**config.mk**
```make
export PLATFORM = asap7
export DESIGN_NAME = lumi_linkseq
export DESIGN_NICKNAME = d
export VERILOG_FILES = /design/src/rtl/lumi_linkseq.sv
export SDC_FILE = /design/constraint.sdc
export NUM_CORES = 1
export LEC_CHECK = 0
export BUFFER_PORTS_ARGS = -buffer_cell BUFx4_ASAP7_75t_R
export CAP_MARGIN = 20
export CORE_MARGIN = 3
export CORE_UTILIZATION = 38
export CORNER = BC
export CTS_CLUSTER_SIZE = 8
export DETAILED_ROUTE_END_ITERATION = 16
export PLACE_DENSITY = 0.86
export SYNTH_ARGS = -nofsm -noshare
export SYNTH_HDL_FRONTEND = slang
export SYNTH_SLANG_ARGS = --single-unit
```
**constraint.sdc**
```tcl
# times in ps, capacitances in fF
create_clock -name clk -period 550 [get_ports clk]
set_input_delay 110 -clock clk [delete_from_list [all_inputs] [get_ports clk]]
set_output_delay 110 -clock clk [all_outputs]
set_load 3 [all_outputs]
```
**src/rtl/lumi_linkseq.sv**
```systemverilog
`default_nettype none
// ============================================================================
// Module   : lumi_linkseq
// Summary  : LUMI link bring-up sequencer. Once the PHY link is up it programs
//            and checks the LUMI control registers over a UMI host port.
// Revision : 1.0 - initial release
// ============================================================================
module lumi_linkseq #(
  parameter int            CW         = 32,
  parameter int            AW         = 64,
  parameter int            RW         = 32,
  parameter logic [AW-1:0] REGBASE    = '0,
  parameter logic [AW-1:0] SRCADDR    = '0,
  parameter logic [15:0]   CRDTINTRVL = 16'h00FF,
  parameter int            TOW        = 16,
  parameter int            TIMEOUT    = 1023
) (
  input  logic          clk,
  input  logic          nreset,
  input  logic          i_en,
  input  logic          i_phy_linkactive,
  input  logic [7:0]    i_phy_iow,
  output logic          o_uhost_req_valid,
  output logic [CW-1:0] o_uhost_req_cmd,
  output logic [AW-1:0] o_uhost_req_dstaddr,
  output logic [AW-1:0] o_uhost_req_srcaddr,
  output logic [RW-1:0] o_uhost_req_data,
  input  logic          i_uhost_req_ready,
  input  logic          i_uhost_resp_valid,
  input  logic [CW-1:0] i_uhost_resp_cmd,
  input  logic [AW-1:0] i_uhost_resp_dstaddr,
  input  logic [AW-1:0] i_uhost_resp_srcaddr,
  input  logic [RW-1:0] i_uhost_resp_data,
  output logic          o_uhost_resp_ready,
  output logic          o_seq_busy,
  output logic          o_seq_done,
  output logic          o_seq_error,
  output logic [2:0]    o_seq_errcode
);

  // LUMI register map offsets
  localparam logic [7:0] c_OFS_STATUS     = 8'h04;
  localparam logic [7:0] c_OFS_TXMODE     = 8'h10;
  localparam logic [7:0] c_OFS_CRDTINTRVL = 8'h24;

  localparam logic [4:0] c_REQ_READ   = 5'h01;
  localparam logic [4:0] c_REQ_WRITE  = 5'h03;
  localparam logic [4:0] c_RESP_READ  = 5'h02;
  localparam logic [4:0] c_RESP_WRITE = 5'h04;

  localparam logic [2:0]     c_ERR_TIMEOUT = 3'd1;
  localparam logic [2:0]     c_ERR_RESP    = 3'd2;
  localparam logic [2:0]     c_ERR_TXMODE  = 3'd3;
  localparam logic [2:0]     c_ERR_STATUS  = 3'd4;
  localparam logic [TOW-1:0] c_TIMEOUT     = TOW'(TIMEOUT);

  typedef enum logic [2:0] {
    S_IDLE     = 3'd0,
    S_WAITLINK = 3'd1,
    S_REQ      = 3'd2,
    S_RESP     = 3'd3,
    S_DONE     = 3'd4,
    S_ERROR    = 3'd5
  } state_t;

  state_t         r_state;
  state_t         w_state_nxt;
  logic [1:0]     r_step;
  logic [1:0]     w_step_nxt;
  logic           r_abort;
  logic           w_abort_nxt;
  logic [TOW-1:0] r_cnt;
  logic [TOW-1:0] w_cnt_inc;

  logic           r_req_valid;
  logic [CW-1:0]  r_req_cmd;
  logic [AW-1:0]  r_req_dstaddr;
  logic [AW-1:0]  r_req_srcaddr;
  logic [RW-1:0]  r_req_data;
  logic           r_resp_ready;
  logic           r_busy;
  logic           r_done;
  logic           r_error;
  logic [2:0]     r_errcode;

  logic [CW-1:0]  w_req_cmd;
  logic [AW-1:0]  w_req_dstaddr;
  logic [RW-1:0]  w_req_data;
  logic           w_req_hs;
  logic           w_resp_hs;
  logic           w_timeout;
  logic           w_link_lost;
  logic [4:0]     w_resp_op_exp;
  logic [2:0]     w_code;
  logic           w_unused;

  assign w_req_hs    = r_req_valid & i_uhost_req_ready;
  assign w_resp_hs   = r_resp_ready & i_uhost_resp_valid;
  assign w_cnt_inc   = (r_cnt >= c_TIMEOUT) ? c_TIMEOUT : r_cnt + TOW'(1);
  assign w_timeout   = (r_state == S_RESP) && !w_resp_hs && (w_cnt_inc == c_TIMEOUT);
  assign w_link_lost = r_abort | ~i_phy_linkactive;
  assign w_unused    = ^{i_uhost_resp_cmd, i_uhost_resp_srcaddr, i_uhost_resp_data};

  // Request image for the current step
  always_comb begin
    w_req_cmd      = '0;
    w_req_cmd[7:5] = 3'd2;
    w_req_dstaddr  = '0;
    w_req_data     = '0;
    case (r_step)
      2'd0: begin
        w_req_cmd[4:0] = c_REQ_WRITE;
        w_req_dstaddr  = REGBASE + AW'(c_OFS_CRDTINTRVL);
        w_req_data     = RW'(CRDTINTRVL);
      end
      2'd1: begin
        w_req_cmd[4:0] = c_REQ_READ;
        w_req_dstaddr  = REGBASE + AW'(c_OFS_TXMODE);
      end
      default: begin
        w_req_cmd[4:0] = c_REQ_READ;
        w_req_dstaddr  = REGBASE + AW'(c_OFS_STATUS);
      end
    endcase
  end

  // Outcome of the transaction in flight; only meaningful when it ends
  always_comb begin
    w_resp_op_exp = (r_step == 2'd0) ? c_RESP_WRITE : c_RESP_READ;
    w_code        = 3'd0;
    if (!w_resp_hs) begin
      w_code = c_ERR_TIMEOUT;
    end else if ((i_uhost_resp_cmd[4:0] != w_resp_op_exp) ||
                 (i_uhost_resp_dstaddr != SRCADDR)) begin
      w_code = c_ERR_RESP;
    end else if ((r_step == 2'd1) &&
                 ((i_uhost_resp_data[23:16] != i_phy_iow) || !i_uhost_resp_data[0])) begin
      w_code = c_ERR_TXMODE;
    end else if ((r_step == 2'd2) && !i_uhost_resp_data[4]) begin
      w_code = c_ERR_STATUS;
    end
  end

  always_comb begin
    w_state_nxt = r_state;
    w_step_nxt  = r_step;
    w_abort_nxt = r_abort;
    case (r_state)
      S_IDLE: begin
        if (i_en) w_state_nxt = S_WAITLINK;
      end
      S_WAITLINK: begin
        if (!i_en) begin
          w_state_nxt = S_IDLE;
        end else if (i_phy_linkactive) begin
          w_step_nxt  = 2'd0;
          w_state_nxt = S_REQ;
        end
      end
      S_REQ: begin
        if (!i_phy_linkactive) w_abort_nxt = 1'b1;
        if (w_req_hs) w_state_nxt = S_RESP;
      end
      S_RESP: begin
        if (!i_phy_linkactive) w_abort_nxt = 1'b1;
        if (w_resp_hs || w_timeout) begin
          // A link loss during the transaction overrides any result it produced
          if (w_link_lost) begin
            w_abort_nxt = 1'b0;
            w_state_nxt = S_WAITLINK;
          end else if (!i_en) begin
            w_state_nxt = S_IDLE;
          end else if (w_code != 3'd0) begin
            w_state_nxt = S_ERROR;
          end else if (r_step == 2'd2) begin
            w_state_nxt = S_DONE;
          end else begin
            w_step_nxt  = r_step + 2'd1;
            w_state_nxt = S_REQ;
          end
        end
      end
      S_DONE, S_ERROR: begin
        if (!i_phy_linkactive) w_state_nxt = S_WAITLINK;
        else if (!i_en)        w_state_nxt = S_IDLE;
      end
      default: w_state_nxt = S_IDLE;
    endcase
  end

  always_ff @(posedge clk or negedge nreset) begin
    if (!nreset) begin
      r_state       <= S_IDLE;
      r_step        <= 2'd0;
      r_abort       <= 1'b0;
      r_cnt         <= '0;
      r_req_valid   <= 1'b0;
      r_req_cmd     <= '0;
      r_req_dstaddr <= '0;
      r_req_srcaddr <= '0;
      r_req_data    <= '0;
      r_resp_ready  <= 1'b0;
      r_busy        <= 1'b0;
      r_done        <= 1'b0;
      r_error       <= 1'b0;
      r_errcode     <= 3'd0;
    end else begin
      r_state      <= w_state_nxt;
      r_step       <= w_step_nxt;
      r_abort      <= w_abort_nxt;
      r_req_valid  <= (r_state == S_REQ) && !w_req_hs;
      r_resp_ready <= (w_state_nxt == S_RESP);
      r_busy       <= (w_state_nxt == S_REQ) || (w_state_nxt == S_RESP);
      r_done       <= (w_state_nxt == S_DONE);
      r_error      <= (w_state_nxt == S_ERROR);
      if (w_req_hs) begin
        r_cnt <= '0;
      end else if (r_state == S_RESP) begin
        r_cnt <= w_cnt_inc;
      end
      // Fields are loaded together with valid and then held until accepted
      if ((r_state == S_REQ) && !r_req_valid) begin
        r_req_cmd     <= w_req_cmd;
        r_req_dstaddr <= w_req_dstaddr;
        r_req_srcaddr <= SRCADDR;
        r_req_data    <= w_req_data;
      end
      if (w_state_nxt != S_ERROR) begin
        r_errcode <= 3'd0;
      end else if (r_state != S_ERROR) begin
        r_errcode <= w_code;
      end
    end
  end

  assign o_uhost_req_valid   = r_req_valid;
  assign o_uhost_req_cmd     = r_req_cmd;
  assign o_uhost_req_dstaddr = r_req_dstaddr;
  assign o_uhost_req_srcaddr = r_req_srcaddr;
  assign o_uhost_req_data    = r_req_data;
  assign o_uhost_resp_ready  = r_resp_ready;
  assign o_seq_busy          = r_busy;
  assign o_seq_done          = r_done;
  assign o_seq_error         = r_error;
  assign o_seq_errcode       = r_errcode;

endmodule
`default_nettype wire
```
==> run_summary.xml, run 1 <==
<?xml version="1.0" encoding="UTF-8"?>
<metrics>
  <group name="run_status">
    <metric name="result_of_the_run" unit="">complete, no violations</metric>
  </group>
  <group name="synth">
    <metric name="synth.top_cells.by_area" unit="">BUFx2 (34%), DFFASRHQNx1 (25%), OR4x1 (4.2%)</metric>
    <metric name="postSynth.topFlopCell" unit="">DFFASRHQNx1</metric>
    <metric name="ys.warnings.count" unit="">1</metric>
    <metric name="per_instance_average_area_after_synthesis" unit="um2">0.1043</metric>
    <metric name="syn_inst" unit="">397</metric>
    <metric name="netlist_area" unit="um2">41.39</metric>
    <metric name="synthDominantCellAreaShare" unit="%">34.17</metric>
    <metric name="synth-seq-cells" unit="">27</metric>
    <metric name="ys_seq_area_share" unit="%">24.73</metric>
    <metric name="synthDominantAreaCellType" unit="">BUFx2</metric>
    <metric name="asyncSetResetFlopFracSynth" unit="%">100.0</metric>
    <metric name="synthDistinctLibCells" unit="">38</metric>
  </group>
  <group name="sta">
    <metric name="pin_slew_with_the_least_headroom_to_its_limit" unit="ps">75.17</metric>
    <metric name="timing.final.crit_share" unit="%">53.57</metric>
    <metric name="slew_viol_final" unit="">0</metric>
    <metric name="rsz0062_at_grt" unit="">no</metric>
    <metric name="setup_violations" unit="">0</metric>
    <metric name="hold_violations" unit="">0</metric>
    <metric name="max_clock_freq" unit="MHz">3394</metric>
    <metric name="relSlewSlack" unit="%">76.51</metric>
    <metric name="timing.setup.tns" unit="ps">0</metric>
    <metric name="timing.clock.skew" unit="ps">4.189</metric>
    <metric name="final_period_minus_worst_setup_slack" unit="ps">294.6</metric>
    <metric name="finalHoldWorstSlack" unit="ps">38.95</metric>
  </group>
  <group name="power_and_ir_drop">
    <metric name="power.total" unit="mW">0.3526</metric>
    <metric name="pwr_density" unit="nW/um2">7023</metric>
    <metric name="leakagePower" unit="nW">24.28</metric>
    <metric name="vdd_drop_max" unit="uV">4566</metric>
  </group>
  <group name="clock_tree">
    <metric name="numCtsBuffers" unit="">3</metric>
    <metric name="htree_num_levels" unit="">1</metric>
    <metric name="post_cts.resized_instances" unit="">0</metric>
    <metric name="cts.hold.buffers_added" unit="">0</metric>
    <metric name="numClockSinks" unit="">27</metric>
    <metric name="post_cts.repair.setup_buffers" unit="">0</metric>
    <metric name="insertion_delay_to_the_later_sink_of_the_worst_skew_pair" unit="ps">38</metric>
    <metric name="tritoncts_clock_tree" unit="">built</metric>
    <metric name="cts.root.buffer_cell" unit="">BUFx2</metric>
    <metric name="path_clk_slew" unit="ps">32</metric>
    <metric name="cts-root-to-sink-buffers" unit="">2</metric>
  </group>
  <group name="critical_path">
    <metric name="critical_path_required" unit="ps">585</metric>
    <metric name="setup_cp_type" unit="">in -&gt; reg</metric>
    <metric name="critical_path.slowest_cell" unit="">OR5x1</metric>
    <metric name="timing.critical_path.cells" unit="">BUFx4 -&gt; OR4x1 -&gt; OR5x1 -&gt; OR4x1 -&gt; OR5x1 -&gt; OA21x2 -&gt; OA31x2 -&gt; OA211x2</metric>
    <metric name="worst-path-buf-inv" unit="">1</metric>
    <metric name="worst-path-max-fanout" unit="">7</metric>
    <metric name="cp-end-kind" unit="">flop</metric>
    <metric name="setup.worst_path.start_class" unit="">input pin</metric>
    <metric name="largest_delay_share_family_worst_path" unit="">simple AND/OR/NAND/NOR gates</metric>
    <metric name="cpPeakStageDelay" unit="ps">37</metric>
    <metric name="worstPathArrival" unit="ps">330</metric>
  </group>
  <group name="floorplan">
    <metric name="dieArea" unit="um2">270.1</metric>
    <metric name="fp.dieW" unit="um">16.44</metric>
    <metric name="io_pins" unit="">406</metric>
    <metric name="die_h" unit="um">16.44</metric>
    <metric name="floorplan.rows" unit="">37</metric>
    <metric name="initial_utilization" unit="%">39.96</metric>
    <metric name="fp.coreArea" unit="um2">103.6</metric>
  </group>
  <group name="detailed_routing">
    <metric name="route.detailed.wl_per_inst" unit="um">2.749</metric>
    <metric name="wl_m4" unit="um">459</metric>
    <metric name="drt-pass1-iter-count" unit="">4</metric>
    <metric name="dr_total_vias" unit="">3305</metric>
    <metric name="routed_wl" unit="um">1644</metric>
    <metric name="antenna_violating_nets_post_route" unit="">0</metric>
    <metric name="number_of_drc_violations_after_detailed_routing_iteration_0" unit="">90</metric>
    <metric name="drc_violations_left" unit="">0</metric>
    <metric name="wl_m2" unit="um">340</metric>
    <metric name="routed-wl-m3" unit="um">560</metric>
    <metric name="avgViaCountPerCell" unit="">5.527</metric>
  </group>
  <group name="global_route">
    <metric name="grt_pass1_vias" unit="">3375</metric>
    <metric name="grt_start_max_net_pins" unit="">28</metric>
    <metric name="globalRouteTotalUtil" unit="%">6.891</metric>
    <metric name="globalRoute.totalOverflow" unit="">0</metric>
    <metric name="grt_pass1_wl" unit="um">2201</metric>
  </group>
  <group name="layout">
    <metric name="most-common-layout-cells" unit="">TIELOx1 (178), BUFx4 (114), DFFASRHQNx1 (27), TIEHIx1 (27), INVx1 (25)</metric>
    <metric name="final_common_cell" unit="">TIELOx1</metric>
    <metric name="num_antenna_cells" unit="">0</metric>
    <metric name="num-nets-final" unit="">731</metric>
    <metric name="final_util" unit="%">48.48</metric>
    <metric name="final_layout_size_suffix_gt1_share" unit="%">32.06</metric>
    <metric name="areaGrowthSynthToFinish" unit="%">21.31</metric>
  </group>
  <group name="placed_design">
    <metric name="weighted_congestion_reported_at_the_end_of_routability_driven_placement" unit="">0.5557</metric>
    <metric name="half_perimeter_wire_length_after_detailed_placement" unit="um">1537</metric>
    <metric name="numPortBuffers" unit="">114</metric>
  </group>
  <group name="flow_run">
    <metric name="max_cap_violations" unit="">0</metric>
  </group>
  <group name="min_path">
    <metric name="worstHoldPathType" unit="">reg -&gt; reg</metric>
  </group>
</metrics>
## worst register-to-register path: stages, from the launching register on
cell	delay (ps)
DFFASRHQNx1	63
OR4x1	49
OR4x1	33
AND4x1	15
AOI21x1	15
OR2x4	24
OA31x2	25
AND4x2	29
## worst paths after layout
check	startpoint	to	slack, ps	depth (start not counted)
worst max-delay path	i_uhost_resp_dstaddr[15]	o_seq_errcode[1]	255	8
worst min-delay path	o_uhost_req_dstaddr[4]	o_uhost_req_dstaddr[4]	39	1
worst max register to register	r_cnt[0]	o_seq_errcode[0]	284	7
worst min register to register	o_uhost_req_dstaddr[4]	o_uhost_req_dstaddr[4]	39	1
max in group asynchronous	nreset	o_seq_errcode[0]	458	1
min in group asynchronous	nreset	o_uhost_req_cmd[0]	73	1
## synthesized netlist by cell type (2+ instances only)
cell,n
INVx1,25
OA22x2,2
OR4x1,17
OR2x4,2
AOI21x1,3
OA211x2,7
AND3x1,10
AO21x1,8
AND2x2,6
NOR2x1,7
OR2x2,6
XNOR2x2,7
OA21x2,7
OAI21x1,8
NAND2x1,14
AND4x1,6
OR3x4,2
OR4x2,3
DFFASRHQNx1,27
OR3x1,10
BUFx2,194
OR5x1,9
AND4x2,2
## layer usage
metal	GRT usage [%]	vias up	part of all wire [%]
M1	-	1186	-
M2	8.399	1554	21
M3	10.88	394	34
M4	9.991	165	28
M5	6.026	4	17
M6	0	2	0
M7	0	-	0
## cell families after synthesis
family	after synthesis	synth area share (%)
other	2	0.2113
XOR/XNOR	7	2.712
AND/OR/NAND/NOR	98	23.18
AO/OA/AOI/OAI	42	12.01
buffers and inverters	221	37.16
flip-flops	27	24.73
## registers in the layout, summed over array words and instances (netlist names)
signal,count
o_uhost_req_dstaddr,2
o_seq_errcode,3
r_state,3
r_step,2
o_seq_error,1
r_abort,1
r_cnt,10
o_uhost_req_valid,1
o_uhost_req_data,1
o_uhost_resp_ready,1
o_seq_done,1
o_uhost_req_cmd,1
## report_power, final
group          internal (mW)  leakage (nW)  switching [mW]
sequential            0.0768          2.93          0.0215
clock                0.00982         0.174          0.0224
combinational          0.101          21.2           0.122
total                  0.187          24.3           0.165
## final cells by class
type | instances | area (um2)
Tap cell | 74 | 2.158
Tie cell | 205 | 8.967
Sequential cell | 27 | 10.24
Multi-Input combinational cell | 147 | 15.69
Clock buffer | 4 | 0.2916
Timing Repair Buffer | 114 | 11.63
Fill cell | 533 | 53.36
Inverter | 27 | 1.239
## metrics by stage
step                      cell area, um2  setup WS [ps]  std cells
after floorplan                    50.27          240.7        600
after global placement             49.92          215.9        594
after detailed placement           49.92          214.8        594
after CTS                          50.21          257.3        598
after global routing               50.21          254.5        598
final                              50.21          255.4        598
Note: power is estimated with default switching activity, not from simulation.
==> run 2, diff against run 1 <==
--- a/config.mk
+++ b/config.mk
@@ -8,11 +8,11 @@
 export BUFFER_PORTS_ARGS = -buffer_cell BUFx4_ASAP7_75t_R
 export CAP_MARGIN = 20
 export CORE_MARGIN = 3
-export CORE_UTILIZATION = 38
+export CORE_UTILIZATION = 32
 export CORNER = BC
 export CTS_CLUSTER_SIZE = 8
 export DETAILED_ROUTE_END_ITERATION = 16
-export PLACE_DENSITY = 0.86
+export PLACE_DENSITY = 0.77
 export SYNTH_ARGS = -nofsm -noshare
 export SYNTH_HDL_FRONTEND = slang
 export SYNTH_SLANG_ARGS = --single-unit
==> constraint.sdc (replaced) <==
# times in ps, capacitances in fF
create_clock -name clk -period 250 [get_ports clk]
set_input_delay 50 -clock clk [delete_from_list [all_inputs] [get_ports clk]]
set_output_delay 50 -clock clk [all_outputs]
set_load 3 [all_outputs]
==> run 2 against run 1 <==
Net effect:
- worst hold slack worse by 26 ps
- clock power rose to 3.3 times the previous value
- via count up 2.0%
- cell count up 4.8%
- non-clock buffer count up 21
- cell area up 4.6%
- flip-flop and latch count unchanged
- worst setup slack worse by 250 ps
- first-iteration DRC count down 40%
- clock-buffer cell count unchanged
- global-route usage down 0.78 points
- largest cell class unchanged
==> run_summary.xml, run 2 (synthesis results as in run 1) <==
<?xml version="1.0" encoding="UTF-8"?>
<metrics>
  <group name="global_route">
    <metric name="grt_start_max_net_pins" unit="">28</metric>
    <metric name="globalRoute.totalOverflow" unit="">0</metric>
    <metric name="grt_pass1_vias" unit="">3483</metric>
    <metric name="globalRouteTotalUtil" unit="%">6.109</metric>
    <metric name="grt_pass1_wl" unit="um">2205</metric>
  </group>
  <group name="power_and_ir_drop">
    <metric name="power.total" unit="mW">0.8429</metric>
    <metric name="leakagePower" unit="nW">27.21</metric>
    <metric name="pwr_density" unit="nW/um2">16040</metric>
    <metric name="vdd_drop_max" unit="uV">3967</metric>
  </group>
  <group name="detailed_routing">
    <metric name="drt-pass1-iter-count" unit="">4</metric>
    <metric name="dr_total_vias" unit="">3372</metric>
    <metric name="route.detailed.wl_per_inst" unit="um">2.555</metric>
    <metric name="routed_wl" unit="um">1602</metric>
    <metric name="antenna_violating_nets_post_route" unit="">0</metric>
    <metric name="drc_violations_left" unit="">0</metric>
    <metric name="number_of_drc_violations_after_detailed_routing_iteration_0" unit="">54</metric>
    <metric name="avgViaCountPerCell" unit="">5.378</metric>
  </group>
  <group name="run_status">
    <metric name="result_of_the_run" unit="">complete, no violations</metric>
  </group>
  <group name="critical_path">
    <metric name="setup_cp_type" unit="">reg -&gt; reg</metric>
    <metric name="rr_endpoint" unit="">o_seq_errcode[0]</metric>
    <metric name="timing.critical_path.cells" unit="">OR4x1 -&gt; OR4x1 -&gt; AND4x1 -&gt; AOI21x1 -&gt; OR2x4 -&gt; OA31x2 -&gt; AND4x2</metric>
    <metric name="critical_path_required" unit="ps">279</metric>
    <metric name="cp_common_cell" unit="">OR4x1</metric>
    <metric name="worst-path-max-fanout" unit="">7</metric>
    <metric name="worst-path-buf-inv" unit="">0</metric>
    <metric name="r2r.worst_path.cells" unit="">7</metric>
    <metric name="reg2reg_setup_slack" unit="ps">9</metric>
    <metric name="r2r_start" unit="">r_cnt[3]</metric>
    <metric name="cpPeakStageDelay" unit="ps">52</metric>
    <metric name="critical_path.slowest_cell" unit="">DFFASRHQNx1</metric>
    <metric name="largest_delay_share_family_worst_path" unit="">simple AND/OR/NAND/NOR gates</metric>
    <metric name="worstPathArrival" unit="ps">270</metric>
    <metric name="setup.worst_path.start_class" unit="">flop</metric>
    <metric name="cp-end-kind" unit="">flop</metric>
  </group>
  <group name="layout">
    <metric name="final_common_cell" unit="">TIELOx1</metric>
    <metric name="areaGrowthSynthToFinish" unit="%">26.91</metric>
    <metric name="most-common-layout-cells" unit="">TIELOx1 (178), BUFx4 (117), DFFASRHQNx1 (27), TIEHIx1 (27), INVx1 (25)</metric>
    <metric name="fin_cells" unit="">627</metric>
    <metric name="num-nets-final" unit="">752</metric>
    <metric name="num_antenna_cells" unit="">0</metric>
    <metric name="final_util" unit="%">41.85</metric>
    <metric name="registers.top_by_ff_count" unit="">r_cnt</metric>
    <metric name="final_layout_size_suffix_gt1_share" unit="%">34.68</metric>
    <metric name="number_of_flip_flops_in_the_largest_register" unit="">10</metric>
  </group>
  <group name="clock_tree">
    <metric name="post_cts.repair.setup_buffers" unit="">0</metric>
    <metric name="numClockSinks" unit="">27</metric>
    <metric name="post_cts.resized_instances" unit="">0</metric>
    <metric name="insertion_delay_to_the_later_sink_of_the_worst_skew_pair" unit="ps">42</metric>
    <metric name="cts.hold.buffers_added" unit="">0</metric>
    <metric name="cts.root.buffer_cell" unit="">BUFx4</metric>
    <metric name="tritoncts_clock_tree" unit="">built</metric>
    <metric name="htree_num_levels" unit="">1</metric>
    <metric name="numCtsBuffers" unit="">3</metric>
    <metric name="path_clk_slew" unit="ps">22</metric>
    <metric name="cts-root-to-sink-buffers" unit="">2</metric>
  </group>
  <group name="floorplan">
    <metric name="floorplan.rows" unit="">41</metric>
    <metric name="fp.dieW" unit="um">17.37</metric>
    <metric name="io_pins" unit="">406</metric>
    <metric name="die_h" unit="um">17.37</metric>
    <metric name="initial_utilization" unit="%">32.97</metric>
    <metric name="dieArea" unit="um2">301.8</metric>
    <metric name="fp.coreArea" unit="um2">125.5</metric>
  </group>
  <group name="placed_design">
    <metric name="weighted_congestion_reported_at_the_end_of_routability_driven_placement" unit="">0.5654</metric>
    <metric name="placed_cells_incl_taps" unit="">623</metric>
    <metric name="numPortBuffers" unit="">114</metric>
    <metric name="half_perimeter_wire_length_after_detailed_placement" unit="um">1520</metric>
  </group>
  <group name="sta">
    <metric name="timing.setup.tns" unit="ps">0</metric>
    <metric name="max_clock_freq" unit="MHz">4145</metric>
    <metric name="relSlewSlack" unit="%">82.29</metric>
    <metric name="setup_violations" unit="">0</metric>
    <metric name="slew_viol_final" unit="">0</metric>
    <metric name="final_period_minus_worst_setup_slack" unit="ps">241.3</metric>
    <metric name="finalHoldWorstSlack" unit="ps">13.22</metric>
    <metric name="timing.clock.skew" unit="ps">3.247</metric>
    <metric name="pin_slew_with_the_least_headroom_to_its_limit" unit="ps">56.67</metric>
    <metric name="hold_violations" unit="">0</metric>
    <metric name="timing.final.crit_share" unit="%">96.51</metric>
    <metric name="rsz0062_at_grt" unit="">no</metric>
  </group>
  <group name="min_path">
    <metric name="worstHoldPathType" unit="">in -&gt; async</metric>
  </group>
  <group name="flow_run">
    <metric name="max_cap_violations" unit="">0</metric>
  </group>
</metrics>
==> run 2: cell types whose count changed in the layout (fill, tap and decap cells not counted), sizes merged <==
cell | previous run | this run
BUF | 118 | 139
==> run 2: worst max-delay path by stage <==
stage / slack [ps] / end / startpoint / cells past startpoint
after global placement: -20 / o_seq_errcode[2] / i_uhost_resp_dstaddr[15] / 8
after global routing: 2 / o_seq_errcode[0] / r_cnt[3] / 7
final: 9 / o_seq_errcode[0] / r_cnt[3] / 7
after CTS: 10 / o_seq_errcode[0] / r_cnt[3] / 7
after floorplan: 0.7 / o_seq_errcode[1] / i_uhost_resp_dstaddr[15] / 7
after detailed placement: -20 / o_seq_errcode[1] / i_uhost_resp_dstaddr[15] / 8
==> run 2: report_power, final <==
group / internal [mW] / total (mW) / switching, mW / leakage (nW)
clock: 0.0560 / 0.106 / 0.0503 / 0.457
sequential: 0.169 / 0.195 / 0.0259 / 2.93
combinational: 0.248 / 0.542 / 0.293 / 23.8
total: 0.473 / 0.843 / 0.370 / 27.2
==> run 2: cell type report <==
class / count / area [um2]
timing repair buffer: 135 / 13.47
multi-input combinational: 147 / 15.69
tap: 82 / 2.391
inverter: 27 / 1.239
tie: 205 / 8.967
fill: 650 / 73.00
clock buffer: 4 / 0.5395
sequential: 27 / 10.24
==> run 2: stage by stage <==
step | worst slack, ps | cell area (um2)
2_1_floorplan | 0.6510 | 50.27
6_report | 8.736 | 52.53
4_1_cts | 10.12 | 52.53
5_1_grt | 2.340 | 52.53
3_3_place_gp | -20.10 | 51.99
3_5_place_dp | -20.28 | 51.99
==> run 2: metal layers <==
layer / wire length [um] / global-route usage [%] / vias to the layer above
M1: - / - / 1228
M2: 320 / 7.152 / 1563
M5: 253 / 4.968 / 2
M3: 574 / 10.27 / 404
M6: 0 / 0 / 0
M7: 0 / 0 / -
M4: 453 / 8.751 / 175
==> run 3, diff against run 2 <==
--- a/config.mk
+++ b/config.mk
@@ -12,7 +12,7 @@
 export CORNER = BC
 export CTS_CLUSTER_SIZE = 8
 export DETAILED_ROUTE_END_ITERATION = 16
-export PLACE_DENSITY = 0.77
+export PLACE_DENSITY = 0.78
 export SYNTH_ARGS = -nofsm -noshare
 export SYNTH_HDL_FRONTEND = slang
 export SYNTH_SLANG_ARGS = --single-unit
==> run 3 against run 2 <==
Net effect:
- clock power decreased by 22%
- flip-flop and latch count unchanged
- clock skew decreased by 0.35 ps
- combinational power about the same
- register-to-register slack got worse by 4 ps
- via count decreased by 1.6%
- critical path type unchanged
- clock-buffer cell count unchanged
==> run_summary.xml, run 3 (synthesis results as in run 1) <==
<?xml version="1.0" encoding="UTF-8"?>
<metrics>
  <group name="run_status">
    <metric name="result_of_the_run" unit="">complete, no violations</metric>
  </group>
  <group name="global_route">
    <metric name="grt_pass1_vias" unit="">3440</metric>
    <metric name="grt_start_max_net_pins" unit="">28</metric>
    <metric name="globalRouteTotalUtil" unit="%">6.169</metric>
    <metric name="grt_pass1_wl" unit="um">2234</metric>
    <metric name="globalRoute.totalOverflow" unit="">0</metric>
  </group>
  <group name="critical_path">
    <metric name="worst-path-buf-inv" unit="">0</metric>
    <metric name="cp-end-kind" unit="">flop</metric>
    <metric name="setup_cp_type" unit="">reg -&gt; reg</metric>
    <metric name="setup.worst_path.start_class" unit="">flop</metric>
    <metric name="timing.critical_path.cells" unit="">AND2x2 -&gt; OR3x4 -&gt; AO211x2 -&gt; OR5x1 -&gt; OA21x2 -&gt; OA31x2 -&gt; OA211x2</metric>
    <metric name="worstPathArrival" unit="ps">284</metric>
    <metric name="critical_path_required" unit="ps">289</metric>
    <metric name="cpPeakStageDelay" unit="ps">56</metric>
    <metric name="largest_delay_share_family_worst_path" unit="">compound AO/OA/AOI/OAI gates</metric>
    <metric name="critical_path.slowest_cell" unit="">DFFASRHQNx1</metric>
    <metric name="worst-path-max-fanout" unit="">7</metric>
  </group>
  <group name="sta">
    <metric name="hold_violations" unit="">0</metric>
    <metric name="final_period_minus_worst_setup_slack" unit="ps">244.8</metric>
    <metric name="relSlewSlack" unit="%">81.28</metric>
    <metric name="setup_violations" unit="">0</metric>
    <metric name="finalHoldWorstSlack" unit="ps">12.06</metric>
    <metric name="timing.final.crit_share" unit="%">97.92</metric>
    <metric name="max_clock_freq" unit="MHz">4085</metric>
    <metric name="final_critical_path_setup_slack" unit="ps">5.191</metric>
    <metric name="rsz0062_at_grt" unit="">no</metric>
    <metric name="pin_slew_with_the_least_headroom_to_its_limit" unit="ps">59.89</metric>
    <metric name="slew_viol_final" unit="">0</metric>
    <metric name="timing.clock.skew" unit="ps">2.896</metric>
  </group>
  <group name="floorplan">
    <metric name="fp.dieW" unit="um">17.37</metric>
    <metric name="floorplan.rows" unit="">41</metric>
    <metric name="die_h" unit="um">17.37</metric>
    <metric name="initial_utilization" unit="%">32.97</metric>
    <metric name="dieArea" unit="um2">301.8</metric>
    <metric name="io_pins" unit="">406</metric>
    <metric name="fp.coreArea" unit="um2">125.5</metric>
  </group>
  <group name="placed_design">
    <metric name="numPortBuffers" unit="">114</metric>
    <metric name="weighted_congestion_reported_at_the_end_of_routability_driven_placement" unit="">0.5584</metric>
    <metric name="half_perimeter_wire_length_after_detailed_placement" unit="um">1523</metric>
    <metric name="pre_cts_slack" unit="ps">-20.80</metric>
  </group>
  <group name="layout">
    <metric name="most-common-layout-cells" unit="">TIELOx1 (178), BUFx4 (117), DFFASRHQNx1 (27), TIEHIx1 (27), INVx1 (25)</metric>
    <metric name="final_layout_size_suffix_gt1_share" unit="%">34.44</metric>
    <metric name="final_common_cell" unit="">TIELOx1</metric>
    <metric name="num_antenna_cells" unit="">0</metric>
    <metric name="registers.top_by_ff_count" unit="">r_cnt</metric>
    <metric name="num-nets-final" unit="">750</metric>
    <metric name="areaGrowthSynthToFinish" unit="%">26.10</metric>
    <metric name="number_of_flip_flops_in_the_largest_register" unit="">10</metric>
  </group>
  <group name="clock_tree">
    <metric name="post_cts.repair.setup_buffers" unit="">0</metric>
    <metric name="path_clk_slew" unit="ps">21</metric>
    <metric name="cts.hold.buffers_added" unit="">0</metric>
    <metric name="insertion_delay_to_the_later_sink_of_the_worst_skew_pair" unit="ps">42</metric>
    <metric name="cts.root.buffer_cell" unit="">BUFx4</metric>
    <metric name="tritoncts_clock_tree" unit="">built</metric>
    <metric name="numClockSinks" unit="">27</metric>
    <metric name="cts-root-to-sink-buffers" unit="">2</metric>
    <metric name="htree_num_levels" unit="">1</metric>
    <metric name="post_cts.resized_instances" unit="">0</metric>
    <metric name="numCtsBuffers" unit="">3</metric>
  </group>
  <group name="detailed_routing">
    <metric name="routed_wl" unit="um">1614</metric>
    <metric name="drc_violations_left" unit="">0</metric>
    <metric name="drt-pass1-iter-count" unit="">4</metric>
    <metric name="antenna_violating_nets_post_route" unit="">0</metric>
    <metric name="route.detailed.wl_per_inst" unit="um">2.582</metric>
    <metric name="dr_total_vias" unit="">3317</metric>
    <metric name="number_of_drc_violations_after_detailed_routing_iteration_0" unit="">55</metric>
    <metric name="avgViaCountPerCell" unit="">5.307</metric>
  </group>
  <group name="power_and_ir_drop">
    <metric name="vdd_drop_max" unit="uV">3436</metric>
    <metric name="leakagePower" unit="nW">26.75</metric>
    <metric name="pwr_density" unit="nW/um2">15690</metric>
  </group>
  <group name="min_path">
    <metric name="worstHoldPathType" unit="">in -&gt; async</metric>
  </group>
  <group name="flow_run">
    <metric name="max_cap_violations" unit="">0</metric>
  </group>
</metrics>
[run 3: changes by cell type in the layout (fill, tap and decap cells not counted)]
cell / delta
BUFx3: -2
BUFx12: -1
BUFx2: +1
[run 3: metrics by stage]
step	std cells	TNS, ps	power [mW]	area (um2)	utilization, %
after floorplan	600	0	0.6361	50.27	-
after global placement	621	-102.0	0.7257	51.82	41.28
after detailed placement	621	-106.4	0.7339	51.82	41.28
after CTS	625	0	0.8158	52.20	41.58
after global routing	625	0	0.8537	52.20	41.58
final	625	0	0.8191	52.20	41.58
[run 3: final cells by class]
| class | instances | area [um2] |
|---|---|---|
| sequential | 27 | 10.24 |
| clock buffer | 4 | 0.3791 |
| inverter | 27 | 1.239 |
| tap | 82 | 2.391 |
| fill | 642 | 73.34 |
| multi-input combinational | 147 | 15.69 |
| timing repair buffer | 133 | 13.30 |
| tie | 205 | 8.967 |
[run 3: worst paths after layout]
kind,start,endpoint,slack [ps],cells past startpoint
min in group clk,i_uhost_req_ready,r_cnt[9],18,2
setup / recovery,r_step[0],o_seq_errcode[2],5,7
hold reg to reg,o_uhost_req_dstaddr[4],o_uhost_req_dstaddr[4],38,1
setup reg to reg,r_step[0],o_seq_errcode[2],5,7
max in group asynchronous,nreset,r_state[2],219,1
hold / removal,nreset,r_cnt[3],12,1
[run 3: layer usage]
| layer | GRT usage [%] | routed length (um) | up-vias |
|---|---|---|---|
| M1 | - | - | 1224 |
| M2 | 7.839 | 355 | 1562 |
| M3 | 9.875 | 564 | 366 |
| M4 | 8.738 | 441 | 165 |
| M5 | 5.061 | 253 | 0 |
| M6 | 0 | 0 | 0 |
| M7 | 0 | 0 | - |
[run 3: worst reg2reg max path: cells and delay by family (launching register included)]
| family | cells | stage delay, ps |
|---|---|---|
| AOI/OAI and AO/OA | 4 | 95 |
| DFF | 1 | 56 |
| and+or+nand+nor | 3 | 92 |
[run 3: power breakdown]
group / leakage, nW / switching, mW / internal (mW)
clock: 0.272 / 0.0485 / 0.0342
sequential: 2.93 / 0.0265 / 0.169
combinational: 23.6 / 0.294 / 0.247
total: 26.7 / 0.369 / 0.451
